This run uses the ASAP7 PDK with modified .lib files. The gates' delay, capacitance and power values were changed, so the results differ from those of the original ASAP7. The other PDK files (.lef, .gds, wire RC) are unchanged.

$ cat src/rtl/uart_dbg_pkg.sv
// rtl/uart_dbg_pkg.sv - opcode, response and state definitions for the UART debug command master
package uart_dbg_pkg;

    localparam logic [7:0] OP_WRITE = 8'h57;
    localparam logic [7:0] OP_READ  = 8'h52;
    localparam logic [7:0] OP_START = 8'h53;

    localparam logic [7:0] RSP_OK   = 8'h4B;
    localparam logic [7:0] RSP_ERR  = 8'h3F;
    localparam logic [7:0] RSP_TMO  = 8'h45;

    typedef enum logic [2:0] {
        ST_IDLE,
        ST_ADDR,
        ST_DATA,
        ST_WR,
        ST_RD_REQ,
        ST_RD_WAIT,
        ST_START,
        ST_TX
    } state_e;

endpackage

$ cat src/rtl/dbg_resp_sender.sv
// rtl/dbg_resp_sender.sv - streams a 1..4 byte response MSB first over a valid/ready handshake
module dbg_resp_sender (
    input  logic        core_clk_25Mhz,
    input  logic        rst_n,
    input  logic        load_i,
    input  logic [31:0] bytes_i,
    input  logic [2:0]  count_i,
    input  logic        tx_ready_i,
    output logic [7:0]  tx_data_o,
    output logic        tx_valid_o,
    output logic        done_o
);

    logic [7:0]  tx_data_q;
    logic        tx_valid_q;
    logic [23:0] rest_q;
    logic [1:0]  left_q;
    logic [2:0]  pad;
    logic [31:0] aligned;
    logic        hs;

    // The payload occupies the low count_i bytes; left-align it so the first byte sits on top.
    assign pad     = 3'd4 - count_i;
    assign aligned = bytes_i << {pad, 3'b000};
    assign hs      = tx_valid_q && tx_ready_i;
    assign done_o  = hs && (left_q == 2'd0);

    assign tx_data_o  = tx_data_q;
    assign tx_valid_o = tx_valid_q;

    always_ff @(posedge core_clk_25Mhz or negedge rst_n) begin
        if (!rst_n) begin
            tx_data_q  <= 8'h00;
            tx_valid_q <= 1'b0;
            rest_q     <= 24'h0;
            left_q     <= 2'd0;
        end else if (load_i) begin
            tx_data_q  <= aligned[31:24];
            rest_q     <= aligned[23:0];
            left_q     <= 2'(count_i - 3'd1);
            tx_valid_q <= 1'b1;
        end else if (hs) begin
            if (left_q == 2'd0) begin
                tx_valid_q <= 1'b0;
            end else begin
                tx_data_q <= rest_q[23:16];
                rest_q    <= {rest_q[15:0], 8'h00};
                left_q    <= left_q - 2'd1;
            end
        end
    end

endmodule

$ cat src/rtl/uart_dbg_cmd_master.sv
// rtl/uart_dbg_cmd_master.sv - parses UART debug frames and drives the debugger register bus
module uart_dbg_cmd_master
    import uart_dbg_pkg::*;
#(
    parameter int unsigned BYTE_TIMEOUT       = 250000,
    parameter int unsigned RD_TIMEOUT         = 16,
    parameter int unsigned START_PULSE_CYCLES = 4
) (
    input  logic        core_clk_25Mhz,
    input  logic        rst_n,
    input  logic [7:0]  rx_data_i,
    input  logic        rx_valid_i,
    output logic [7:0]  tx_data_o,
    output logic        tx_valid_o,
    input  logic        tx_ready_i,
    output logic [7:0]  reg_addr_o,
    output logic [31:0] reg_wr_data_o,
    output logic        reg_wr_en_o,
    output logic        reg_rd_en_o,
    input  logic [31:0] reg_rd_data_i,
    input  logic        reg_rd_done_i,
    output logic        start_test_o,
    output logic        rx_overrun_o
);

    state_e      state_q;
    logic [31:0] timer_q;
    logic [1:0]  byte_idx_q;
    logic        is_rd_q;
    logic [23:0] wr_shift_q;
    logic [7:0]  reg_addr_q;
    logic [31:0] reg_wr_data_q;
    logic        reg_wr_en_q;
    logic        reg_rd_en_q;
    logic        start_test_q;
    logic        rx_overrun_q;

    logic        snd_load;
    logic [31:0] snd_bytes;
    logic [2:0]  snd_count;
    logic        snd_done;
    logic        busy;

    assign busy = (state_q == ST_WR) || (state_q == ST_RD_REQ) || (state_q == ST_RD_WAIT) ||
                  (state_q == ST_START) || (state_q == ST_TX);

    // Responses load the sender on the same edge the FSM enters TX.
    always_comb begin
        snd_load  = 1'b0;
        snd_bytes = 32'h0;
        snd_count = 3'd1;
        case (state_q)
            ST_IDLE: begin
                if (rx_valid_i && rx_data_i != OP_WRITE && rx_data_i != OP_READ &&
                    rx_data_i != OP_START) begin
                    snd_load  = 1'b1;
                    snd_bytes = {24'h0, RSP_ERR};
                end
            end
            ST_WR: begin
                snd_load  = 1'b1;
                snd_bytes = {24'h0, RSP_OK};
            end
            ST_RD_REQ, ST_RD_WAIT: begin
                if (reg_rd_done_i) begin
                    snd_load  = 1'b1;
                    snd_bytes = reg_rd_data_i;
                    snd_count = 3'd4;
                end else if (state_q == ST_RD_WAIT && timer_q == 32'(RD_TIMEOUT)) begin
                    snd_load  = 1'b1;
                    snd_bytes = {24'h0, RSP_TMO};
                end
            end
            ST_START: begin
                if (timer_q == 32'(START_PULSE_CYCLES)) begin
                    snd_load  = 1'b1;
                    snd_bytes = {24'h0, RSP_OK};
                end
            end
            default: ;
        endcase
    end

    always_ff @(posedge core_clk_25Mhz or negedge rst_n) begin
        if (!rst_n) begin
            state_q       <= ST_IDLE;
            timer_q       <= 32'h0;
            byte_idx_q    <= 2'd0;
            is_rd_q       <= 1'b0;
            wr_shift_q    <= 24'h0;
            reg_addr_q    <= 8'h00;
            reg_wr_data_q <= 32'h0;
            reg_wr_en_q   <= 1'b0;
            reg_rd_en_q   <= 1'b0;
            start_test_q  <= 1'b0;
            rx_overrun_q  <= 1'b0;
        end else begin
            reg_wr_en_q <= 1'b0;
            reg_rd_en_q <= 1'b0;
            if (rx_valid_i && busy) begin
                rx_overrun_q <= 1'b1;
            end
            case (state_q)
                ST_IDLE: begin
                    if (rx_valid_i) begin
                        timer_q <= 32'h0;
                        case (rx_data_i)
                            OP_WRITE: begin is_rd_q <= 1'b0; state_q <= ST_ADDR; end
                            OP_READ:  begin is_rd_q <= 1'b1; state_q <= ST_ADDR; end
                            OP_START: begin
                                start_test_q <= 1'b1;
                                timer_q      <= 32'h1;
                                state_q      <= ST_START;
                            end
                            default:  state_q <= ST_TX;
                        endcase
                    end
                end
                ST_ADDR: begin
                    if (rx_valid_i) begin
                        reg_addr_q <= rx_data_i;
                        timer_q    <= 32'h0;
                        byte_idx_q <= 2'd0;
                        if (is_rd_q) begin
                            reg_rd_en_q <= 1'b1;
                            state_q     <= ST_RD_REQ;
                        end else begin
                            state_q <= ST_DATA;
                        end
                    end else if (timer_q == 32'(BYTE_TIMEOUT)) begin
                        state_q <= ST_IDLE;
                    end else begin
                        timer_q <= timer_q + 32'h1;
                    end
                end
                ST_DATA: begin
                    if (rx_valid_i) begin
                        timer_q    <= 32'h0;
                        wr_shift_q <= {wr_shift_q[15:0], rx_data_i};
                        byte_idx_q <= byte_idx_q + 2'd1;
                        if (byte_idx_q == 2'd3) begin
                            reg_wr_data_q <= {wr_shift_q, rx_data_i};
                            reg_wr_en_q   <= 1'b1;
                            state_q       <= ST_WR;
                        end
                    end else if (timer_q == 32'(BYTE_TIMEOUT)) begin
                        state_q <= ST_IDLE;
                    end else begin
                        timer_q <= timer_q + 32'h1;
                    end
                end
                ST_WR: state_q <= ST_TX;
                ST_RD_REQ: begin
                    timer_q <= 32'h1;
                    state_q <= reg_rd_done_i ? ST_TX : ST_RD_WAIT;
                end
                ST_RD_WAIT: begin
                    if (reg_rd_done_i || timer_q == 32'(RD_TIMEOUT)) begin
                        state_q <= ST_TX;
                    end else begin
                        timer_q <= timer_q + 32'h1;
                    end
                end
                ST_START: begin
                    if (timer_q == 32'(START_PULSE_CYCLES)) begin
                        start_test_q <= 1'b0;
                        state_q      <= ST_TX;
                    end else begin
                        timer_q <= timer_q + 32'h1;
                    end
                end
                ST_TX: begin
                    if (snd_done) begin
                        state_q <= ST_IDLE;
                    end
                end
                default: state_q <= ST_IDLE;
            endcase
        end
    end

    dbg_resp_sender u_sender (
        .core_clk_25Mhz (core_clk_25Mhz),
        .rst_n          (rst_n),
        .load_i         (snd_load),
        .bytes_i        (snd_bytes),
        .count_i        (snd_count),
        .tx_ready_i     (tx_ready_i),
        .tx_data_o      (tx_data_o),
        .tx_valid_o     (tx_valid_o),
        .done_o         (snd_done)
    );

    assign reg_addr_o    = reg_addr_q;
    assign reg_wr_data_o = reg_wr_data_q;
    assign reg_wr_en_o   = reg_wr_en_q;
    assign reg_rd_en_o   = reg_rd_en_q;
    assign start_test_o  = start_test_q;
    assign rx_overrun_o  = rx_overrun_q;

endmodule

$ cat config.mk
export PLATFORM = asap7
export DESIGN_NAME = uart_dbg_cmd_master
export DESIGN_NICKNAME = d
export VERILOG_FILES = /design/src/rtl/uart_dbg_pkg.sv /design/src/rtl/dbg_resp_sender.sv /design/src/rtl/uart_dbg_cmd_master.sv
export SDC_FILE = /design/constraint.sdc
export NUM_CORES = 1
export LEC_CHECK = 0
export BC_NLDM_LIB_FILES = /design/modified/asap7sc7p5t_AO_RVT_FF_nldm_211120.lib /design/modified/asap7sc7p5t_INVBUF_RVT_FF_nldm_220122.lib /design/modified/asap7sc7p5t_OA_RVT_FF_nldm_211120.lib /design/modified/asap7sc7p5t_SIMPLE_RVT_FF_nldm_211120.lib /design/modified/asap7sc7p5t_SEQ_RVT_FF_nldm_220123.lib
export BUFFER_PORTS_ARGS = -buffer_cell BUFx4_ASAP7_75t_R
export CORE_MARGIN = 1.5
export CORE_UTILIZATION = 65
export CORNER = BC
export CTS_BUF_LIST = BUFx4_ASAP7_75t_R BUFx8_ASAP7_75t_R BUFx16f_ASAP7_75t_R
export DETAILED_ROUTE_END_ITERATION = 10
export PLACE_DENSITY = 0.86
export SYNTH_ARGS = -nofsm -noshare
export SYNTH_HDL_FRONTEND = slang
export SYNTH_HIERARCHICAL = 1
export SYNTH_MINIMUM_KEEP_SIZE = 0
export SYNTH_SLANG_ARGS = --single-unit
$ cat constraint.sdc
# times in ps, capacitances in fF
create_clock -name core_clk_25Mhz -period 364 [get_ports core_clk_25Mhz]
set_input_delay 54.6 -clock core_clk_25Mhz [delete_from_list [all_inputs] [get_ports core_clk_25Mhz]]
set_output_delay 54.6 -clock core_clk_25Mhz [all_outputs]
set_load 2 [all_outputs]
$ cat asap7_excerpts/config.mk
# Excerpt of asap7/config.mk
# A value set with ?= is a default, which the design's own settings replace.
export DONT_USE_CELLS          = *x1p*_ASAP7* *xp*_ASAP7*
export DONT_USE_CELLS          += SDF* ICG*
export IO_PLACER_H             ?= M4
export IO_PLACER_V             ?= M5
export MIN_ROUTING_LAYER       ?= M2
export MIN_CLK_ROUTING_LAYER   ?= M4
export MAX_ROUTING_LAYER       ?= M7
$ cat asap7_excerpts/tech.lef
# Excerpt of asap7/lef/asap7_tech_1x_201209.lef
LAYER M2
  TYPE ROUTING ;
  DIRECTION HORIZONTAL ;
  WIDTH 0.018 ;
  PITCH 0.045 0.036 ;
END M2
LAYER M3
  TYPE ROUTING ;
  DIRECTION VERTICAL ;
  PITCH 0.036 ;
  WIDTH 0.018 ;
END M3
LAYER M4
  TYPE ROUTING ;
  DIRECTION HORIZONTAL ;
  PITCH 0.048 ;
  WIDTH 0.024 ;
END M4
LAYER M5
  TYPE ROUTING ;
  DIRECTION VERTICAL ;
  PITCH 0.048 ;
  WIDTH 0.024 ;
END M5
LAYER M6
  TYPE ROUTING ;
  DIRECTION HORIZONTAL ;
  PITCH 0.064 ;
  WIDTH 0.032 ;
END M6
LAYER M7
  TYPE ROUTING ;
  DIRECTION VERTICAL ;
  PITCH 0.064 ;
  WIDTH 0.032 ;
  TYPE ROUTING ;
  DIRECTION VERTICAL ;
END M7
# Excerpt of asap7/lef/asap7sc7p5t_28_R_1x_220121a.lef
SITE asap7sc7p5t
  CLASS CORE ;
  SIZE 0.054 BY 0.270 ;
END asap7sc7p5t
$ cat asap7_excerpts/setRC.tcl
# Excerpt of asap7/setRC.tcl
# kohm/um and fF/um, for estimates until the routed wires are extracted.
set_layer_rc -layer M2 -resistance 4.62311E-02 -capacitance 1.84542E-01
set_layer_rc -layer M3 -resistance 3.63251E-02 -capacitance 1.53955E-01
set_layer_rc -layer M4 -resistance 2.03083E-02 -capacitance 1.89434E-01
set_layer_rc -layer M5 -resistance 1.93005E-02 -capacitance 1.71593E-01
set_layer_rc -layer M6 -resistance 1.18619E-02 -capacitance 1.76146E-01
set_layer_rc -layer M7 -resistance 1.25311E-02 -capacitance 1.47030E-01
set_wire_rc -signal -resistance 3.23151E-02 -capacitance 1.73323E-01
set_wire_rc -clock -resistance 5.13971E-02 -capacitance 1.44549E-01
$ cat asap7_excerpts/modified/cells.lib
/* modified .lib (not the original values) */
/* An excerpt, not the whole library; the values are the modified ones that the flow read. It holds,
   for a selection of cell families, the type with the most instances after synthesis (run 1). Some
   cells of the worst setup path after synthesis (run 1) are included. Some of that path's arcs have
   their delay table, with only the index points near the path's slews and loads. Where several
   tables fit an arc's edges, the slowest sets its delay; tables that set no delay on this path are
   left out. Further tables are examples, with their first few index points only. Units and nominal
   conditions, the same in each file, are given once. Other cells, attributes and tables are
   omitted. */
/* /design/modified/asap7sc7p5t_AO_RVT_FF_nldm_211120.lib (modified) */
library (asap7sc7p5t_AO_RVT_FF_nldm_211120) {
  delay_model : table_lookup;
  capacitive_load_unit (1,ff);
  leakage_power_unit : "1pW";
  time_unit : "1ps";
  voltage_unit : "1V";
  nom_voltage : 0.77;
  lu_table_template (delay_template_7x7_x1) {
    variable_1 : input_net_transition;
    variable_2 : total_output_net_capacitance;
  }
  cell (AO21x1_ASAP7_75t_R) {
    area : 0.08748;
    leakage_power () {
      value : 84.4756;
    }
    pin (Y) {
      direction : output;
      function : "(A1 * A2) + (B)";
      timing () {
        related_pin : "B";
        timing_sense : positive_unate;
        timing_type : combinational;
        when : "(!A1 * A2)";
        cell_fall (delay_template_7x7_x1) {
          index_1 ("20, 40, 80");
          index_2 ("0.72, 1.44");
          values ( \
            "10.186, 11.4216", \
            "11.9921, 13.2749", \
            "14.6894, 16.0336" \
          );
        }
      }
    }
    pin (A1) {
      direction : input;
      capacitance : 0.607608;
    }
    pin (A2) {
      direction : input;
      capacitance : 0.62149;
    }
    pin (B) {
      direction : input;
      capacitance : 0.621774;
    }
  }
}
/* /design/modified/asap7sc7p5t_INVBUF_RVT_FF_nldm_220122.lib (modified) */
library (asap7sc7p5t_INVBUF_RVT_FF_nldm_211120) {
  lu_table_template (delay_template_7x7_x1) {
    variable_1 : input_net_transition;
    variable_2 : total_output_net_capacitance;
  }
  power_lut_template (power_template_7x7_x1) {
    variable_1 : input_transition_time;
    variable_2 : total_output_net_capacitance;
  }
  cell (BUFx2_ASAP7_75t_R) {
    area : 0.0729;
    leakage_power () {
      value : 106.114;
    }
    pin (Y) {
      direction : output;
      function : "A";
    }
    pin (A) {
      direction : input;
      capacitance : 0.478945;
    }
  }
  cell (BUFx4f_ASAP7_75t_R) {
    area : 0.11664;
    pin (Y) {
      direction : output;
      function : "A";
      timing () {
        related_pin : "A";
        timing_sense : positive_unate;
        timing_type : combinational;
        cell_fall (delay_template_7x7_x1) {
          index_1 ("5, 10, 20");
          index_2 ("2.88, 5.76, 11.52");
          values ( \
            "9.22975, 10.8045, 13.5222", \
            "10.4438, 12.0224, 14.7351", \
            "12.6474, 14.1944, 16.9178" \
          );
        }
      }
    }
    pin (A) {
      direction : input;
      capacitance : 0.904658;
    }
  }
  cell (INVx1_ASAP7_75t_R) {
    area : 0.04374;
    leakage_power () {
      value : 36.5301;
    }
    pin (Y) {
      direction : output;
      function : "!A";
      timing () {
        related_pin : "A";
        timing_sense : negative_unate;
        timing_type : combinational;
        cell_rise (delay_template_7x7_x1) {
          index_1 ("5, 10, 20");
          index_2 ("1.44, 2.88, 5.76");
          values ( \
            "4.54755, 7.0007, 11.8392", \
            "5.61434, 8.05645, 12.9202", \
            "7.39494, 10.2876, 15.1539" \
          );
        }
      }
      internal_power () {
        related_pin : "A";
        rise_power (power_template_7x7_x1) {
          index_1 ("5, 10");
          index_2 ("0.72, 1.44");
          values ( \
            "0.162359, 0.167214", \
            "0.156323, 0.159246" \
          );
        }
      }
    }
    pin (A) {
      direction : input;
      capacitance : 0.574321;
    }
  }
}
/* /design/modified/asap7sc7p5t_OA_RVT_FF_nldm_211120.lib (modified) */
library (asap7sc7p5t_OA_RVT_FF_nldm_211120) {
  lu_table_template (delay_template_7x7_x1) {
    variable_1 : input_net_transition;
    variable_2 : total_output_net_capacitance;
  }
  cell (OA21x2_ASAP7_75t_R) {
    area : 0.10206;
    leakage_power () {
      value : 81.6912;
    }
    pin (Y) {
      direction : output;
      function : "(A1 * B) + (A2 * B)";
    }
    pin (A1) {
      direction : input;
      capacitance : 0.624541;
    }
    pin (A2) {
      direction : input;
      capacitance : 0.654975;
    }
    pin (B) {
      direction : input;
      capacitance : 0.642684;
    }
  }
  cell (OA31x2_ASAP7_75t_R) {
    area : 0.2187;
    pin (Y) {
      direction : output;
      function : "(A1 * B1) + (A2 * B1) + (A3 * B1)";
      timing () {
        related_pin : "B1";
        timing_sense : positive_unate;
        timing_type : combinational;
        when : "(A1 * !A2 * !A3)";
        cell_rise (delay_template_7x7_x1) {
          index_1 ("5, 10");
          index_2 ("2.88, 5.76, 11.52");
          values ( \
            "14.6238, 17.4687, 22.4893", \
            "15.2332, 18.0803, 23.0974" \
          );
        }
      }
    }
    pin (A1) {
      direction : input;
      capacitance : 0.986628;
    }
    pin (A2) {
      direction : input;
      capacitance : 0.990978;
    }
    pin (A3) {
      direction : input;
      capacitance : 1.17028;
    }
    pin (B1) {
      direction : input;
      capacitance : 0.561726;
    }
  }
}
/* /design/modified/asap7sc7p5t_SIMPLE_RVT_FF_nldm_211120.lib (modified) */
library (asap7sc7p5t_SIMPLE_RVT_FF_nldm_250407) {
  lu_table_template (delay_template_7x7) {
    variable_1 : input_net_transition;
    variable_2 : total_output_net_capacitance;
  }
  power_lut_template (power_template_7x7) {
    variable_1 : input_transition_time;
    variable_2 : total_output_net_capacitance;
  }
  cell (AND2x2_ASAP7_75t_R) {
    area : 0.08748;
    cell_leakage_power : 87.7339;
    leakage_power () {
      value : 87.7339;
    }
    pin (Y) {
      direction : output;
      function : "(A * B)";
      internal_power () {
        related_pin : "B";
        rise_power (power_template_7x7) {
          index_1 ("5, 10");
          index_2 ("1.44, 2.88, 5.76");
          values ( \
            "0.456204, 0.471439, 0.486102", \
            "0.449306, 0.462622, 0.478769" \
          );
        }
      }
    }
    pin (A) {
      direction : input;
      capacitance : 0.576838;
    }
    pin (B) {
      direction : input;
      capacitance : 0.588551;
    }
  }
  cell (AND3x1_ASAP7_75t_R) {
    area : 0.08748;
    pin (Y) {
      direction : output;
      function : "(A * B * C)";
      timing () {
        related_pin : "C";
        timing_sense : positive_unate;
        timing_type : combinational;
        cell_fall (delay_template_7x7) {
          index_1 ("5, 10, 20");
          index_2 ("1.44, 2.88");
          values ( \
            "8.69382, 10.9887", \
            "9.78491, 12.0846", \
            "11.6726, 13.9928" \
          );
        }
      }
    }
    pin (A) {
      direction : input;
      capacitance : 0.666388;
    }
    pin (B) {
      direction : input;
      capacitance : 0.624696;
    }
    pin (C) {
      direction : input;
      capacitance : 0.658325;
    }
  }
  cell (NAND2x1_ASAP7_75t_R) {
    area : 0.08748;
    cell_leakage_power : 59.1485;
    leakage_power () {
      value : 59.1485;
    }
    pin (Y) {
      direction : output;
      function : "(!A) + (!B)";
      timing () {
        related_pin : "A";
        timing_sense : negative_unate;
        timing_type : combinational;
        cell_fall (delay_template_7x7) {
          index_1 ("5, 10, 20");
          index_2 ("0.72, 1.44, 2.88");
          values ( \
            "3.62833, 4.5883, 6.4665", \
            "4.1771, 5.24287, 7.14624", \
            "4.88406, 6.11343, 8.28595" \
          );
        }
      }
    }
    pin (A) {
      direction : input;
      capacitance : 1.14372;
    }
    pin (B) {
      direction : input;
      capacitance : 1.14538;
    }
  }
  cell (NOR2x1_ASAP7_75t_R) {
    area : 0.08748;
    cell_leakage_power : 57.7999;
    leakage_power () {
      value : 57.7999;
    }
    pin (Y) {
      direction : output;
      function : "(!A * !B)";
      timing () {
        related_pin : "A";
        timing_sense : negative_unate;
        timing_type : combinational;
        cell_rise (delay_template_7x7) {
          index_1 ("5, 10");
          index_2 ("0.72, 1.44");
          values ( \
            "4.11866, 5.26536", \
            "4.85846, 6.04176" \
          );
        }
      }
    }
    pin (A) {
      direction : input;
      capacitance : 1.14391;
    }
    pin (B) {
      direction : input;
      capacitance : 1.1594;
    }
  }
  cell (OR3x1_ASAP7_75t_R) {
    area : 0.08748;
    pin (Y) {
      direction : output;
      function : "(A) + (B) + (C)";
      timing () {
        related_pin : "C";
        timing_sense : positive_unate;
        timing_type : combinational;
        cell_fall (delay_template_7x7) {
          index_1 ("5, 10");
          index_2 ("0.72, 1.44, 2.88");
          values ( \
            "18.9582, 21.4226, 25.5115", \
            "19.8072, 22.2707, 26.3585" \
          );
        }
      }
    }
    pin (A) {
      direction : input;
      capacitance : 0.647158;
    }
    pin (B) {
      direction : input;
      capacitance : 0.607055;
    }
    pin (C) {
      direction : input;
      capacitance : 0.639805;
    }
  }
  cell (OR4x1_ASAP7_75t_R) {
    area : 0.10206;
    cell_leakage_power : 79.8994;
    leakage_power () {
      value : 79.8994;
    }
    pin (Y) {
      direction : output;
      function : "(A) + (B) + (C) + (D)";
    }
    pin (A) {
      direction : input;
      capacitance : 0.650361;
    }
    pin (B) {
      direction : input;
      capacitance : 0.607509;
    }
    pin (C) {
      direction : input;
      capacitance : 0.606211;
    }
    pin (D) {
      direction : input;
      capacitance : 0.624139;
    }
  }
  cell (TIEHIx1_ASAP7_75t_R) {
    area : 0.04374;
    cell_leakage_power : 0.830252;
    leakage_power () {
      value : 0.830252;
    }
    pin (H) {
      direction : output;
      function : "1";
    }
  }
  cell (XOR2x2_ASAP7_75t_R) {
    area : 0.16038;
    cell_leakage_power : 156.143;
    leakage_power () {
      value : 156.143;
    }
    pin (Y) {
      direction : output;
      function : "(A * !B) + (!A * B)";
      timing () {
        related_pin : "A";
        timing_sense : non_unate;
        timing_type : combinational;
        cell_rise (delay_template_7x7) {
          index_1 ("5, 10, 20");
          index_2 ("1.44, 2.88, 5.76");
          values ( \
            "19.4808, 21.6611, 25.3725", \
            "20.7183, 22.902, 26.6127", \
            "22.8704, 25.056, 28.769" \
          );
        }
      }
    }
    pin (A) {
      direction : input;
      capacitance : 1.00578;
    }
    pin (B) {
      direction : input;
      capacitance : 1.09256;
    }
  }
}
/* /design/modified/asap7sc7p5t_SEQ_RVT_FF_nldm_220123.lib (modified) */
library (asap7sc7p5t_SEQ_RVT_FF_nldm_220123) {
  lu_table_template (delay_template_7x7) {
    variable_1 : input_net_transition;
    variable_2 : total_output_net_capacitance;
  }
  power_lut_template (passive_power_template_7x1) {
    variable_1 : input_transition_time;
  }
  cell (DFFASRHQNx1_ASAP7_75t_R) {
    area : 0.37908;
    leakage_power () {
      value : 276.473;
    }
    pin (QN) {
      direction : output;
      function : "IQN";
      timing () {
        related_pin : "CLK";
        timing_sense : non_unate;
        timing_type : rising_edge;
        cell_rise (delay_template_7x7) {
          index_1 ("5, 10");
          index_2 ("0.72, 1.44, 2.88");
          values ( \
            "25.1219, 27.5235, 31.4877", \
            "26.1521, 28.5607, 32.5267" \
          );
        }
      }
    }
    pin (CLK) {
      direction : input;
      capacitance : 0.377364;
      internal_power () {
        when : "(!D * !RESETN * !SETN * !QN)";
        rise_power (passive_power_template_7x1) {
          index_1 ("5, 10");
          values ( \
            "0.244185, 0.240652" \
          );
        }
      }
    }
    pin (D) {
      direction : input;
      capacitance : 0.467572;
    }
    pin (RESETN) {
      direction : input;
      capacitance : 0.602182;
    }
    pin (SETN) {
      direction : input;
      capacitance : 0.873345;
    }
    ff (IQN,IQNN) {
      clear : "!SETN";
      clocked_on : "CLK";
      next_state : "!D";
      preset : "!RESETN";
    }
  }
}
(results with the modified .lib)
### After elaboration in Yosys (flattened, before gate mapping)

Index checks and enable logic that the tools add are counted.

* add/subtract/negate cells: 5
* shift operators: 1
* bitwise logic cells: 0
* multipliers: 0
* div/mod/pow operators: 0
* reduce and logical (&&, ||, !) cells: 33
* muxes and demuxes: 57
* order comparisons: 0
* eq/ne operators: 29

Operators by type and width (number)
* $mux 32: 6
* $pmux 32 s5: 1
* $pmux 32 s4: 1
* $mux 24: 3
* $mux 3: 11
* $add 32x1->32 const B: 1
* $eq 32x18->1 const B: 1
* $eq 32x3->1 const B: 1
* $eq 32x5->1 const B: 1
* $shl 32x6->32: 1
* $eq 8x7->1 const B: 3
* $mux 8: 3
* $ne 8x7->1 const B: 3
* $pmux 3 s8: 1
* $mux 1: 17
* $mux 7: 2
* $ne 2x2->1 const B: 7
* $eq 3x3->1 const B: 4
* $mux 2: 6
* $reduce_and 5->1: 2
* $reduce_bool 2->1: 5
* $reduce_and 3->1: 3
* $reduce_and 2->1: 4
* $logic_and 1x1->1: 7
* other kinds (19): 31

* latch bits: 0
* input bits: 45
* memories: 0
* output and inout bits: 53
* bits in read-only memories: 0
* register bits: 141
* logic and storage cells: 140
* RAM bits: 0

### Longest topological paths before layout

Gate-level depths: netlist (run 1).

* depth after elaboration: 8
* gate-level depth with buffers: 13
* mapped depth without buffers: 10

### Hierarchy

Netlist (run 1), hierarchy kept.

Modules (own cells, without submodules)
* uart_dbg_cmd_master: cells each 676, seq. area each 40.182 um^2, times used 1, area an instance 89.638 um^2
* dbg_resp_sender: cells each 282, seq. area each 13.268 um^2, times used 1, area an instance 36.144 um^2

### Worst setup path before layout (run 1)

OpenSTA, ideal clock, no wires.

* kind: input-to-reg
* start point: input rx_data_i[4]
* end point: register u_sender.rest_q[0]
* buffers on the path: 2
* required time: 354.2 ps
* stages on the path: 11
* arrival time: 227.3 ps
* setup time: 9.8 ps
* setup slack: 126.8 ps
* cells stage by stage: NAND2x1 -> OR5x1 -> AO21x1 -> AND3x1 -> OR3x1 -> OR2x2 -> BUFx4f -> INVx1 -> OA31x2 -> BUFx3 -> AO22x1

* word-level cells in the longest chain between the ends: 8
* elaborated cells between the ends (all ways): 15
* classes of those cells: eq/ne: 4; shift: 1; mux: 5; reduce/logical: 5

Ends and longest elaborated chain
* start, declared: RTL line uart_dbg_cmd_master.sv:11 `input logic [7:0] rx_data_i,`
* $ne 8x7->1: RTL line uart_dbg_cmd_master.sv:54 `if (rx_valid_i && rx_data_i != OP_WRITE && rx_data_i != OP_READ &&`
* $logic_and 1x1->1 (2 in series): RTL line uart_dbg_cmd_master.sv:54
* $logic_and 1x1->1 (*): RTL line uart_dbg_cmd_master.sv:54
* $mux 1 (*): RTL line uart_dbg_cmd_master.sv:54
* $pmux 1 s4 (*): RTL line uart_dbg_cmd_master.sv:52 `case (state_q)`
* via snd_load: RTL line uart_dbg_cmd_master.sv:38 `logic snd_load;`
* $ne 2x2->1 (no source line) or $reduce_bool 2->1 (tied branches)
* $reduce_and 2->1 (no source line)
* end signal, assigned: RTL line dbg_resp_sender.sv:39 `rest_q <= aligned[23:0];`
* end signal, assigned: RTL line dbg_resp_sender.sv:47 `rest_q <= {rest_q[15:0], 8'h00};`
* end, declared: RTL line dbg_resp_sender.sv:16 `logic [23:0] rest_q;`

Mark *: on every way through the listed nets, which the timed path passes. The rest lies on a longest branch.
A chain may end at the register's enable or synchronous reset.

### Worst setup path after layout (run 1)

* start point: register timer_q[3]
* end point: register timer_q[21]

* word-level cells in the longest chain between the ends: 4
* elaborated cells between the ends (all ways): 14
* classes of those cells: add/sub: 1; eq/ne: 6; mux: 5; reduce/logical: 2

Ends and longest elaborated chain
* start, declared: RTL line uart_dbg_cmd_master.sv:27 `logic [31:0] timer_q;`
* start signal, assigned: RTL line uart_dbg_cmd_master.sv:133 `timer_q <= timer_q + 32'h1;`
* start signal, assigned: RTL line uart_dbg_cmd_master.sv:149 `timer_q <= timer_q + 32'h1;`
* start signal, assigned: RTL line uart_dbg_cmd_master.sv:161 `timer_q <= timer_q + 32'h1;`
* $add 32x1->32 or $eq 32x5->1 (tied branches)
* $mux 32 or $logic_or 1x1->1 (tied branches): RTL line uart_dbg_cmd_master.sv:130, uart_dbg_cmd_master.sv:146, uart_dbg_cmd_master.sv:158
* $mux 32 or $ne 2x2->1 (tied branches)
* $pmux 32 s5 or $reduce_and 5->1 (tied branches)

Several ways; a longest one is shown, not always the timed one. The select of a mux whose other input is x is not followed.

### The excerpt's cells in the synthesized netlist (run 1)

Cells by type
* DFFASRHQNx1: number 141, area of all instances 53.450 um^2
* INVx1: number 138, area of all instances 6.036 um^2
* AND2x2: number 90, area of all instances 7.873 um^2
* AO21x1: number 68, area of all instances 5.949 um^2
* NAND2x1: number 62, area of all instances 5.424 um^2
* BUFx2: number 61, area of all instances 4.447 um^2
* OA21x2: number 58, area of all instances 5.919 um^2
* NOR2x1: number 48, area of all instances 4.199 um^2
* OR4x1: number 42, area of all instances 4.287 um^2
* AND3x1: number 37, area of all instances 3.237 um^2
* OR3x1: number 25, area of all instances 2.187 um^2
* OA31x2: number 3, area of all instances 0.656 um^2
* TIEHIx1: number 2, area of all instances 0.087 um^2
* XOR2x2: number 1, area of all instances 0.160 um^2
* BUFx4f: number 1, area of all instances 0.117 um^2
* other types (25): number 181, area of all instances 21.753 um^2
* all cells: number 958, area of all instances 125.782 um^2

### Cell delays on the worst setup path before layout (run 1)

OpenSTA, ideal clock, no wires.

* kind: input-to-reg
* arrival at the input port: 54.6 ps

Arcs
* NAND2x1: pins A->Y, edge in and out rise->fall, slew at the input 0.0 ps, fanout 1, load capacitance 0.56 fF, arc delay 2.9 ps
* OR5x1: pins E->Y, edge in and out fall->fall, slew at the input 3.0 ps, fanout 5, load capacitance 3.13 fF, arc delay 38.6 ps
* AO21x1: pins B->Y, edge in and out fall->fall, slew at the input 22.9 ps, fanout 1, load capacitance 0.65 fF, arc delay 10.3 ps
* AND3x1: pins C->Y, edge in and out fall->fall, slew at the input 4.0 ps, fanout 4, load capacitance 2.51 fF, arc delay 10.2 ps
* OR3x1: pins C->Y, edge in and out fall->fall, slew at the input 9.4 ps, fanout 4, load capacitance 2.43 fF, arc delay 25.0 ps
* OR2x2: pins B->Y, edge in and out fall->fall, slew at the input 16.1 ps, fanout 3, load capacitance 2.38 fF, arc delay 20.3 ps
* BUFx4f: pins A->Y, edge in and out fall->fall, slew at the input 10.0 ps, fanout 10, load capacitance 7.98 fF, arc delay 13.1 ps
* INVx1: pins A->Y, edge in and out fall->rise, slew at the input 9.5 ps, fanout 3, load capacitance 2.16 fF, arc delay 6.7 ps
* OA31x2: pins B1->Y, edge in and out rise->rise, slew at the input 9.7 ps, fanout 6, load capacitance 5.63 fF, arc delay 17.9 ps
* BUFx3: pins A->Y, edge in and out rise->rise, slew at the input 13.3 ps, fanout 10, load capacitance 11.34 fF, arc delay 17.1 ps
* AO22x1: pins A2->Y, edge in and out rise->rise, slew at the input 18.5 ps, fanout 1, load capacitance 0.47 fF, arc delay 10.7 ps

* arrival time: 227.3 ps
* required time: 354.2 ps
* setup slack: 126.8 ps

(results with the modified .lib)
==> results of run 1 <==
-- path summary, 6_finish.rpt --
check / end / slack [ps]
worst min register to register: u_sender/rest_q[12] / 25
min in group core_clk_25Mhz: reg_addr_o[4] / 17
worst max register to register: timer_q[21] / 105
worst min-delay path: u_sender/tx_data_o[3] / 15
worst max-delay path: timer_q[21] / 105
max in group asynchronous: reg_wr_data_o[3] / 280
-- logic make-up (layout without fill, tap and decap cells) --
group / count (synthesis) / in the layout / share of synthesized area (%)
compound gates: 248 / 248 / 22.0
xor+xnor: 1 / 1 / 0.128
buf+inv: 209 / 273 / 9.18
flops: 141 / 141 / 42.5
other cells: 3 / 142 / 0.104
simple gates: 356 / 356 / 26.1
-- worst max-delay path: cells and delay by family, from the launching register on --
family           cells  cell delay [ps]
flip-flops           1               34
AND/OR/NAND/NOR      6              209
-- cells in the mapped netlist, drive strengths merged (2+ instances only) --
| cell | instances | area share [%] |
|---|---|---|
| AND2 | 90 | 6.3 |
| AND3 | 38 | 2.7 |
| AND4 | 18 | 1.5 |
| AND5 | 4 | 0.37 |
| AO21 | 68 | 4.7 |
| AO22 | 11 | 1.1 |
| AO221 | 11 | 1.3 |
| AO31 | 2 | 0.37 |
| AO32 | 38 | 3.5 |
| AOI21 | 21 | 1.9 |
| AOI211 | 2 | 0.28 |
| AOI22 | 9 | 1.0 |
| BUF | 70 | 4.3 |
| DFFASRHQN | 141 | 42 |
| INV | 139 | 4.8 |
| NAND2 | 62 | 4.3 |
| NAND3 | 4 | 0.51 |
| NOR2 | 49 | 3.5 |
| OA21 | 58 | 4.7 |
| OA211 | 12 | 1.1 |
| OA31 | 3 | 0.52 |
| OAI21 | 11 | 1.0 |
| OR2 | 19 | 1.4 |
| OR3 | 25 | 1.7 |
| OR4 | 42 | 3.4 |
| OR5 | 4 | 0.37 |
| TIEHI | 2 | 0.070 |
-- sequential cells by signal, summed over array words and instances (netlist names) --
name	count
reg_wr_data_o	32
timer_q	32
u_sender/rest_q	24
wr_shift_q	24
reg_addr_o	8
u_sender/tx_data_o	8
state_q	3
byte_idx_q	2
u_sender/left_q	2
is_rd_q	1
reg_rd_en_o	1
reg_wr_en_o	1
rx_overrun_o	1
start_test_o	1
u_sender/tx_valid_o	1
-- area by class of cell --
cell class / count / area (sq um)
Tie cell: 142 / 6.21
Sequential cell: 141 / 53.5
Multi-Input combinational cell: 605 / 60.7
Inverter: 139 / 6.09
Fill cell: 972 / 44.9
Clock buffer: 18 / 5.34
Timing Repair Buffer: 103 / 10.5
Tap cell: 102 / 2.97
Clock inverter: 13 / 1.04
-- power breakdown --
group / internal, uW / total, uW / switching (uW)
registers: 609 / 801 / 192
clock network: 327 / 554 / 228
logic: 849 / 1670 / 818
-- per-stage QoR --
step	cell area [sq um]	hold slack [ps]	cells	total power, uW	worst slack, ps
finish	146	15.3	1263	3020	105
global route	146	14.1	1263	3130	98.6
CTS	146	15.6	1263	3020	108
detailed placement	140	25.3	1232	2460	80.9
global placement	140	25.1	1232	2440	85.9
floorplan	132	23.5	1097	2200	127
-- per-layer routing --
metal  vias to the layer above  track usage (%)
M4                          94             2.54
M7                           -                0
M1                        3512                -
M6                           0                0
M5                           0             2.88
M2                        5054             25.1
M3                         761             22.7
==> flow_summary.json, run 1 <==
{
  "arrival_ps": 297,
  "netlist_instances": 958,
  "power.density_nw_per_um2": 20700,
  "synthFlopType": "DFFASRHQNx1",
  "critPathMostFrequentCell": "OR4x1",
  "first_global_vias": 8445,
  "cp_slowest_cell": "OR3x1",
  "fin_worst_skew_ps": 4.17,
  "grt_pass1_wl_microns": 4110,
  "period_minus_slack_ps": 259,
  "cp_max_fo": 12,
  "io_buffers": 97,
  "tightest_slew_ps": 217,
  "hold_buffers": 0,
  "die_y_microns": 16.9,
  "worst-setup-path-type": "reg2reg",
  "dr.pass1.iters": 4,
  "final_cell_mix": "DFFASRHQNx1 (141), TIEHIx1 (141), INVx1 (138)",
  "grt_max_degree": 142,
  "drc": 0,
  "vdd_ir_drop_max_v": 0.00627,
  "utilization_pct": 76.5,
  "clk_pin_slew_worst_paths_ps": 8,
  "synth_area_sq_um": 126,
  "numCtsBuffers": 17,
  "slowest_delay_ps": 49,
  "wirelength_microns": 2550,
  "status": "finished, final reports clean",
  "required_ps": 402,
  "cts-root-buf": "BUFx4",
  "wl_m3_microns": 1320,
  "cts-htree-levels": 4,
  "area_growth_pct": 16.3,
  "clock_path_buffers": 2,
  "ys_seq_area_share_pct": 42.5,
  "core_area_sq_um": 191,
  "static-leakage-power_uw": 0.0863,
  "r2r_start": "timer_q[3]",
  "setup.worst_path.start": "timer_q[3]",
  "cts_setup_buffers": 0,
  "ios": 98,
  "cp_cell_sequence": "OR5x1, OR3x1, OR4x1, OR4x1, OR4x1, NAND3x1",
  "yosysWarningCount": 33,
  "setup_tns_ps": 0,
  "layout-drive-gt1-share_pct": 27.7,
  "synthArstFlopShare_pct": 100,
  "final_antenna_net_count": 0,
  "cts_resized": 0,
  "grt_overflow": 0,
  "gp_congestion": 0.571,
  "relSlewSlack_pct": 32.2,
  "fmax_ghz": 3.86,
  "route.m4.wl_microns": 275,
  "vias": 9421,
  "routed_via_density": 7.46,
  "rsz0062_at_grt": "false",
  "hpwlAfterDp_microns": 1770,
  "maxCapViolations": 0,
  "nets": 1194,
  "endpoint_kind": "register",
  "synth_cell_types": 40,
  "hp-class": "in2async",
  "diodes": 0,
  "cts_sinks": 141,
  "top_layer_used": "M5",
  "reg2regPathDepth": 6,
  "ys_seq_elements": 141,
  "setup_viol": 0,
  "report.final.slew_viol_count": 0,
  "final-hold-violation-count": 0,
  "fp-row-count": 51,
  "clock_latency_ps": 51,
  "dr.first_iter.drc_count": 369,
  "grt_usage_pct": 10.9,
  "die_w_microns": 16.9,
  "syn_avg_cell_area_sq_um": 0.131,
  "design.die.area_sq_um": 286,
  "wl_per_cell_microns": 2.02,
  "cts_tree": "built",
  "m2_length_microns": 869,
  "timing.final.crit_share_pct": 71.2,
  "start_util_pct": 65.8,
  "cp-start-kind": "register"
}
No activity file was read; power rests on OpenSTA's default activity.
==> run 2, diff against run 1 <==
--- a/config.mk
+++ b/config.mk
@@ -8,11 +8,11 @@
 export BC_NLDM_LIB_FILES = /design/modified/asap7sc7p5t_AO_RVT_FF_nldm_211120.lib /design/modified/asap7sc7p5t_INVBUF_RVT_FF_nldm_220122.lib /design/modified/asap7sc7p5t_OA_RVT_FF_nldm_211120.lib /design/modified/asap7sc7p5t_SIMPLE_RVT_FF_nldm_211120.lib /design/modified/asap7sc7p5t_SEQ_RVT_FF_nldm_220123.lib
 export BUFFER_PORTS_ARGS = -buffer_cell BUFx4_ASAP7_75t_R
 export CORE_MARGIN = 1.5
-export CORE_UTILIZATION = 65
+export CORE_UTILIZATION = 60
 export CORNER = BC
 export CTS_BUF_LIST = BUFx4_ASAP7_75t_R BUFx8_ASAP7_75t_R BUFx16f_ASAP7_75t_R
 export DETAILED_ROUTE_END_ITERATION = 10
-export PLACE_DENSITY = 0.86
+export PLACE_DENSITY = 0.8
 export SYNTH_ARGS = -nofsm -noshare
 export SYNTH_HDL_FRONTEND = slang
 export SYNTH_HIERARCHICAL = 1
==> constraint.sdc (replaced) <==
# times in ps, capacitances in fF
create_clock -name core_clk_25Mhz -period 260 [get_ports core_clk_25Mhz]
set_input_delay 39 -clock core_clk_25Mhz [delete_from_list [all_inputs] [get_ports core_clk_25Mhz]]
set_output_delay 39 -clock core_clk_25Mhz [all_outputs]
set_load 2 [all_outputs]
(results with the modified .lib)
==> run 2 against run 1 <==
  * Register-to-register slack worse by 79 ps
  * Final area increased by 1.3%
  * Core utilization shrank 4.7 points
  * Largest power group unchanged
  * Critical path depth is the same
  * Global-route usage down 0.63 points
  * Routed wire length is 2.3% higher
  * Fmax rose by 11%
  * Combinational power is 42% higher
  * Critical endpoint unchanged
  * Flip-flop and latch count unchanged
==> flow_summary.json, run 2 (synthesis gave the netlist of run 1 again) <==
{
  "status": "finished, final reports clean",
  "die_w_microns": 17.5,
  "use_m4_pct": 2.27,
  "rsz0062_at_grt": "false",
  "dr.pass1.iters": 4,
  "cts-root-buf": "BUFx4",
  "cp_cell_sequence": "OR5x1, OR3x1, OR4x1, OR4x1, OR4x1, NAND3x1",
  "numCtsBuffers": 17,
  "fmax_ghz": 4.27,
  "power.density_nw_per_um2": 28800,
  "detailed_place.area_sq_um": 141,
  "relSlewSlack_pct": 27.7,
  "ios": 98,
  "fp-row-count": 53,
  "timing.final.crit_share_pct": 90.2,
  "cp_slowest_cell": "OR5x1",
  "busiest_layer": "M2",
  "io_buffers": 97,
  "fillers": 1056,
  "r2r_start": "timer_q[0]",
  "diodes": 0,
  "worst-setup-path-type": "reg2reg",
  "die_y_microns": 17.5,
  "clk_pin_slew_worst_paths_ps": 7,
  "tightest_slew_ps": 231,
  "clock_path_buffers": 2,
  "setup.worst_path.start": "timer_q[0]",
  "period_minus_slack_ps": 234,
  "fin_worst_skew_ps": 11.4,
  "core_area_sq_um": 206,
  "cts_tree": "built",
  "dr.first_iter.drc_count": 259,
  "final_cell_area_sq_um": 148,
  "static-leakage-power_uw": 0.0883,
  "required_ps": 296,
  "regToRegEndpoint": "timer_q[21]",
  "final-hold-violation-count": 0,
  "area_growth_pct": 17.8,
  "first_global_vias": 8433,
  "critPathMostFrequentCell": "OR4x1",
  "hold_start": "tx_ready_i",
  "finalPower_uw": 4270,
  "grt_pass1_wl_microns": 4140,
  "hold_depth": 3,
  "vdd_ir_drop_max_v": 0.0107,
  "report.final.slew_viol_count": 0,
  "design.die.area_sq_um": 305,
  "holdPathEnd": "u_sender/tx_valid_o",
  "fin_cells": 1288,
  "setup_viol": 0,
  "cp-start-kind": "register",
  "setup_tns_ps": 0,
  "gp_congestion": 0.570,
  "grt.m3_usage_pct": 21.6,
  "wirelength_microns": 2600,
  "multi_input_area_sq_um": 60.7,
  "grt_overflow": 0,
  "endpoint_kind": "register",
  "routed_via_density": 7.48,
  "slowest_delay_ps": 45,
  "grt_max_degree": 121,
  "cts_sinks": 141,
  "wl_per_cell_microns": 2.02,
  "clock_latency_ps": 56,
  "maxCapViolations": 0,
  "regArea_sq_um": 53.5,
  "cts-htree-levels": 4,
  "layout-drive-gt1-share_pct": 29.0,
  "place_inst": 1245,
  "reg2regPathDepth": 6,
  "cts_resized": 0,
  "arrival_ps": 270,
  "drc": 0,
  "start_util_pct": 61.0,
  "grt_usage_pct": 10.3,
  "cp_max_fo": 7,
  "final_cell_mix": "DFFASRHQNx1 (141), TIEHIx1 (141), INVx1 (138)",
  "use_m2_pct": 23.8,
  "fin_hold_ws_ps": 0.0518,
  "r2r_slack_ps": 26,
  "nets": 1214,
  "vias": 9634,
  "final_antenna_net_count": 0,
  "hpwlAfterDp_microns": 1810,
  "hp-class": "in2reg"
}
[run 2: cell count changes in the layout (fill, tap and decap cells not counted), moves of 2 or more]
| cell | before | now |
|---|---|---|
| INVx5 | 0 | 2 |
| INVx4 | 4 | 1 |
| BUFx2 | 0 | 11 |
| INVx2 | 2 | 5 |
| BUFx3 | 5 | 13 |
| INVx3 | 7 | 5 |
[run 2: routing by layer]
metal | share of wire, % | routed length, microns | vias up
M5 | 2.9 | 75 | 0
M1 | - | - | 3553
M3 | 52 | 1360 | 678
M7 | 0 | 0 | -
M2 | 35 | 907 | 5307
M4 | 10 | 262 | 96
M6 | 0 | 0 | 0
[run 2: through the flow]
| stage | util [%] | worst slack (ps) |
|---|---|---|
| after floorplan | - | 38.4 |
| after global placement | 68.3 | 17.3 |
| after detailed placement | 68.3 | 13.0 |
| after CTS | 71.7 | 33.0 |
| after global routing | 71.8 | 24.2 |
| final | 71.8 | 25.6 |
[run 2: area by class of cell]
cell class,instances,share of cell area [%]
clock buffer,19,3.72
clock inverter,13,0.679
inverter,139,4.11
multi-input combinational,605,40.9
sequential,141,36.1
tap,106,2.09
tie,142,4.19
timing repair buffer,123,8.19
[run 2: worst max-delay path: cells and delay by family (launching register included)]
kind | cells | cell delay [ps]
flops | 1 | 37
simple gates | 6 | 175
[run 2: worst max-delay path by stage]
stage / endpoint / cells past startpoint / slack, ps
after detailed placement: u_sender/rest_q[6] / 10 / 13
after global routing: timer_q[21] / 6 / 24
after CTS: timer_q[21] / 6 / 33
after floorplan: u_sender/rest_q[0] / 11 / 38
after global placement: u_sender/rest_q[4] / 10 / 17
final: timer_q[21] / 6 / 26
[run 2: report_power, final]
part	internal (uW)	total, uW	leakage [uW]	switching [uW]
registers	851	1100	0.0230	252
logic	1200	2370	0.0578	1170
clock network	472	796	0.00752	324
[run 2: timing repair]
action / 4_1_cts / 5_1_grt
setup buffers: 0 / 0
hold endpoints to repair: 36 / 7
hold buffers: 9 / 2
==> run 3, diff against run 2 <==
--- a/config.mk
+++ b/config.mk
@@ -7,7 +7,7 @@
 export LEC_CHECK = 0
 export BC_NLDM_LIB_FILES = /design/modified/asap7sc7p5t_AO_RVT_FF_nldm_211120.lib /design/modified/asap7sc7p5t_INVBUF_RVT_FF_nldm_220122.lib /design/modified/asap7sc7p5t_OA_RVT_FF_nldm_211120.lib /design/modified/asap7sc7p5t_SIMPLE_RVT_FF_nldm_211120.lib /design/modified/asap7sc7p5t_SEQ_RVT_FF_nldm_220123.lib
 export BUFFER_PORTS_ARGS = -buffer_cell BUFx4_ASAP7_75t_R
-export CORE_MARGIN = 1.5
+export CORE_MARGIN = 1.2
 export CORE_UTILIZATION = 60
 export CORNER = BC
 export CTS_BUF_LIST = BUFx4_ASAP7_75t_R BUFx8_ASAP7_75t_R BUFx16f_ASAP7_75t_R
(results with the modified .lib)
==> run 3 against run 2 <==
  * Via count shrank 1.0%
  * Routed wire length shrank 0.69%
  * Sequential power is essentially flat
  * Count of clock-buffer cells in the layout is 1 lower
  * Core utilization stayed put
  * First-iteration DRC count up 6.6%
  * Register-to-register slack improved by 4 ps
  * Global-route usage up 0.88 points
  * Critical path depth increased by 4
  * Hold slack improved by 2.0 ps
  * Cell count is 0.39% lower
==> flow_summary.json, run 3 (synthesis gave the netlist of run 1 again) <==
{
  "start_util_pct": 61.0,
  "report.final.slew_viol_count": 0,
  "setup_viol": 0,
  "required_ps": 299,
  "cp-start-kind": "register",
  "final-hold-violation-count": 0,
  "crit_buf_inv": 1,
  "dr.first_iter.drc_count": 276,
  "routed_via_density": 7.43,
  "clock_path_buffers": 2,
  "wirelength_microns": 2590,
  "grt_max_degree": 91,
  "wl_per_cell_microns": 2.02,
  "cts-htree-levels": 4,
  "grt_usage_pct": 11.1,
  "fillers": 1100,
  "hold_buffers": 7,
  "timing.final.crit_share_pct": 88.7,
  "crit_end": "u_sender/tx_data_o[3]",
  "regArea_sq_um": 53.5,
  "r2r_start": "timer_q[20]",
  "design.die.area_sq_um": 285,
  "relSlewSlack_pct": 48.3,
  "critPathMostFrequentCell": "AND4x1",
  "dr.pass1.iters": 4,
  "final_antenna_net_count": 0,
  "static-leakage-power_uw": 0.0879,
  "core_area_sq_um": 206,
  "power.density_nw_per_um2": 28800,
  "clk_pin_slew_worst_paths_ps": 8,
  "slowest_delay_ps": 37,
  "final_cell_mix": "DFFASRHQNx1 (141), TIEHIx1 (141), INVx1 (138)",
  "io_buffers": 97,
  "hpwlAfterDp_microns": 1790,
  "grt_overflow": 0,
  "cts-root-buf": "BUFx4",
  "fin_worst_skew_ps": 4.86,
  "numCtsBuffers": 17,
  "final_cell_area_sq_um": 148,
  "cp_max_fo": 24,
  "drc": 0,
  "die_w_microns": 16.9,
  "nets": 1209,
  "multi_input_area_sq_um": 60.7,
  "worst-setup-path-type": "reg2reg",
  "period_minus_slack_ps": 231,
  "fp-row-count": 53,
  "crit_family": "simple AND/OR/NAND/NOR gates",
  "endpoint_kind": "register",
  "crit_cells": 10,
  "clock_latency_ps": 52,
  "hp-class": "in2reg",
  "cts_setup_buffers": 0,
  "cp_slowest_cell": "DFFASRHQNx1",
  "regToRegEndpoint": "u_sender/tx_data_o[3]",
  "cp_cell_sequence": "AND4x1, AND4x1, AND4x1, AND3x1, OR3x1, OR2x2, INVx1, OA31x2, NAND2x1, AO32x1",
  "die_y_microns": 16.9,
  "fin_hold_ws_ps": 2.07,
  "cts_resized": 0,
  "setup.worst_path.start": "timer_q[20]",
  "status": "finished, final reports clean",
  "setup_tns_ps": 0,
  "grt_pass1_wl_microns": 4200,
  "reg2regPathDepth": 10,
  "layout-drive-gt1-share_pct": 28.7,
  "vias": 9535,
  "maxCapViolations": 0,
  "cts_sinks": 141,
  "area_growth_pct": 17.8,
  "cts_tree": "built",
  "r2r_slack_ps": 29,
  "gp_congestion": 0.574,
  "detailed_place.area_sq_um": 141,
  "diodes": 0,
  "first_global_vias": 8433,
  "fmax_ghz": 4.34,
  "tightest_slew_ps": 165,
  "ios": 98,
  "vdd_ir_drop_max_v": 0.00993,
  "rsz0062_at_grt": "false",
  "arrival_ps": 270
}
[run 3: layer usage]
metal,wire (microns),global-route usage (%),vias up
M7,0,0,-
M6,0,0,0
M5,75,2.47,0
M4,279,2.59,97
M3,1320,22.8,692
M2,907,26.7,5203
M1,-,-,3543
[run 3: worst min path at each step]
stage,start,endpoint,cells past startpoint
final,rx_data_i[0],reg_addr_o[0],2
after global routing,rx_data_i[2],reg_addr_o[2],2
after global placement,start_test_o,start_test_o,1
after floorplan,start_test_o,start_test_o,1
after detailed placement,start_test_o,start_test_o,1
after CTS,rx_data_i[0],reg_addr_o[0],2
[run 3: area by class of cell]
type | instances | area share [%]
multi-input cells | 605 | 40.9
clock inverters | 14 | 1.10
flip-flops and latches | 141 | 36.1
well taps | 106 | 2.09
inverters | 139 | 4.11
clock buffers | 18 | 3.60
tie cells | 142 | 4.19
repair buffers | 118 | 7.88
[run 3: worst reg2reg max path, stage delays in order, from the launching register on]
cell         delay, ps
DFFASRHQNx1         37
AND4x1              18
AND4x1              18
AND4x1              20
AND3x1              14
OR3x1               18
OR2x2               26
INVx1                9
OA31x2              31
NAND2x1             17
AO32x1              11
[run 3: per-stage QoR]
| stage | worst slack [ps] | power (uW) | util [%] | cells |
|---|---|---|---|---|
| 2_1_floorplan | 38.4 | 3080 | - | 1097 |
| 3_3_place_gp | 15.3 | 3430 | 68.1 | 1243 |
| 3_5_place_dp | 11.9 | 3450 | 68.1 | 1243 |
| 4_1_cts | 33.6 | 4270 | 71.8 | 1282 |
| 5_1_grt | 24.7 | 4420 | 71.8 | 1283 |
| 6_report | 29.5 | 4270 | 71.8 | 1283 |
[run 3: report_power, final]
part	switching (uW)	total (uW)	internal [uW]
Clock	343	807	464
Sequential	257	1110	851
Combinational	1160	2360	1200
Total	1760	4270	2510
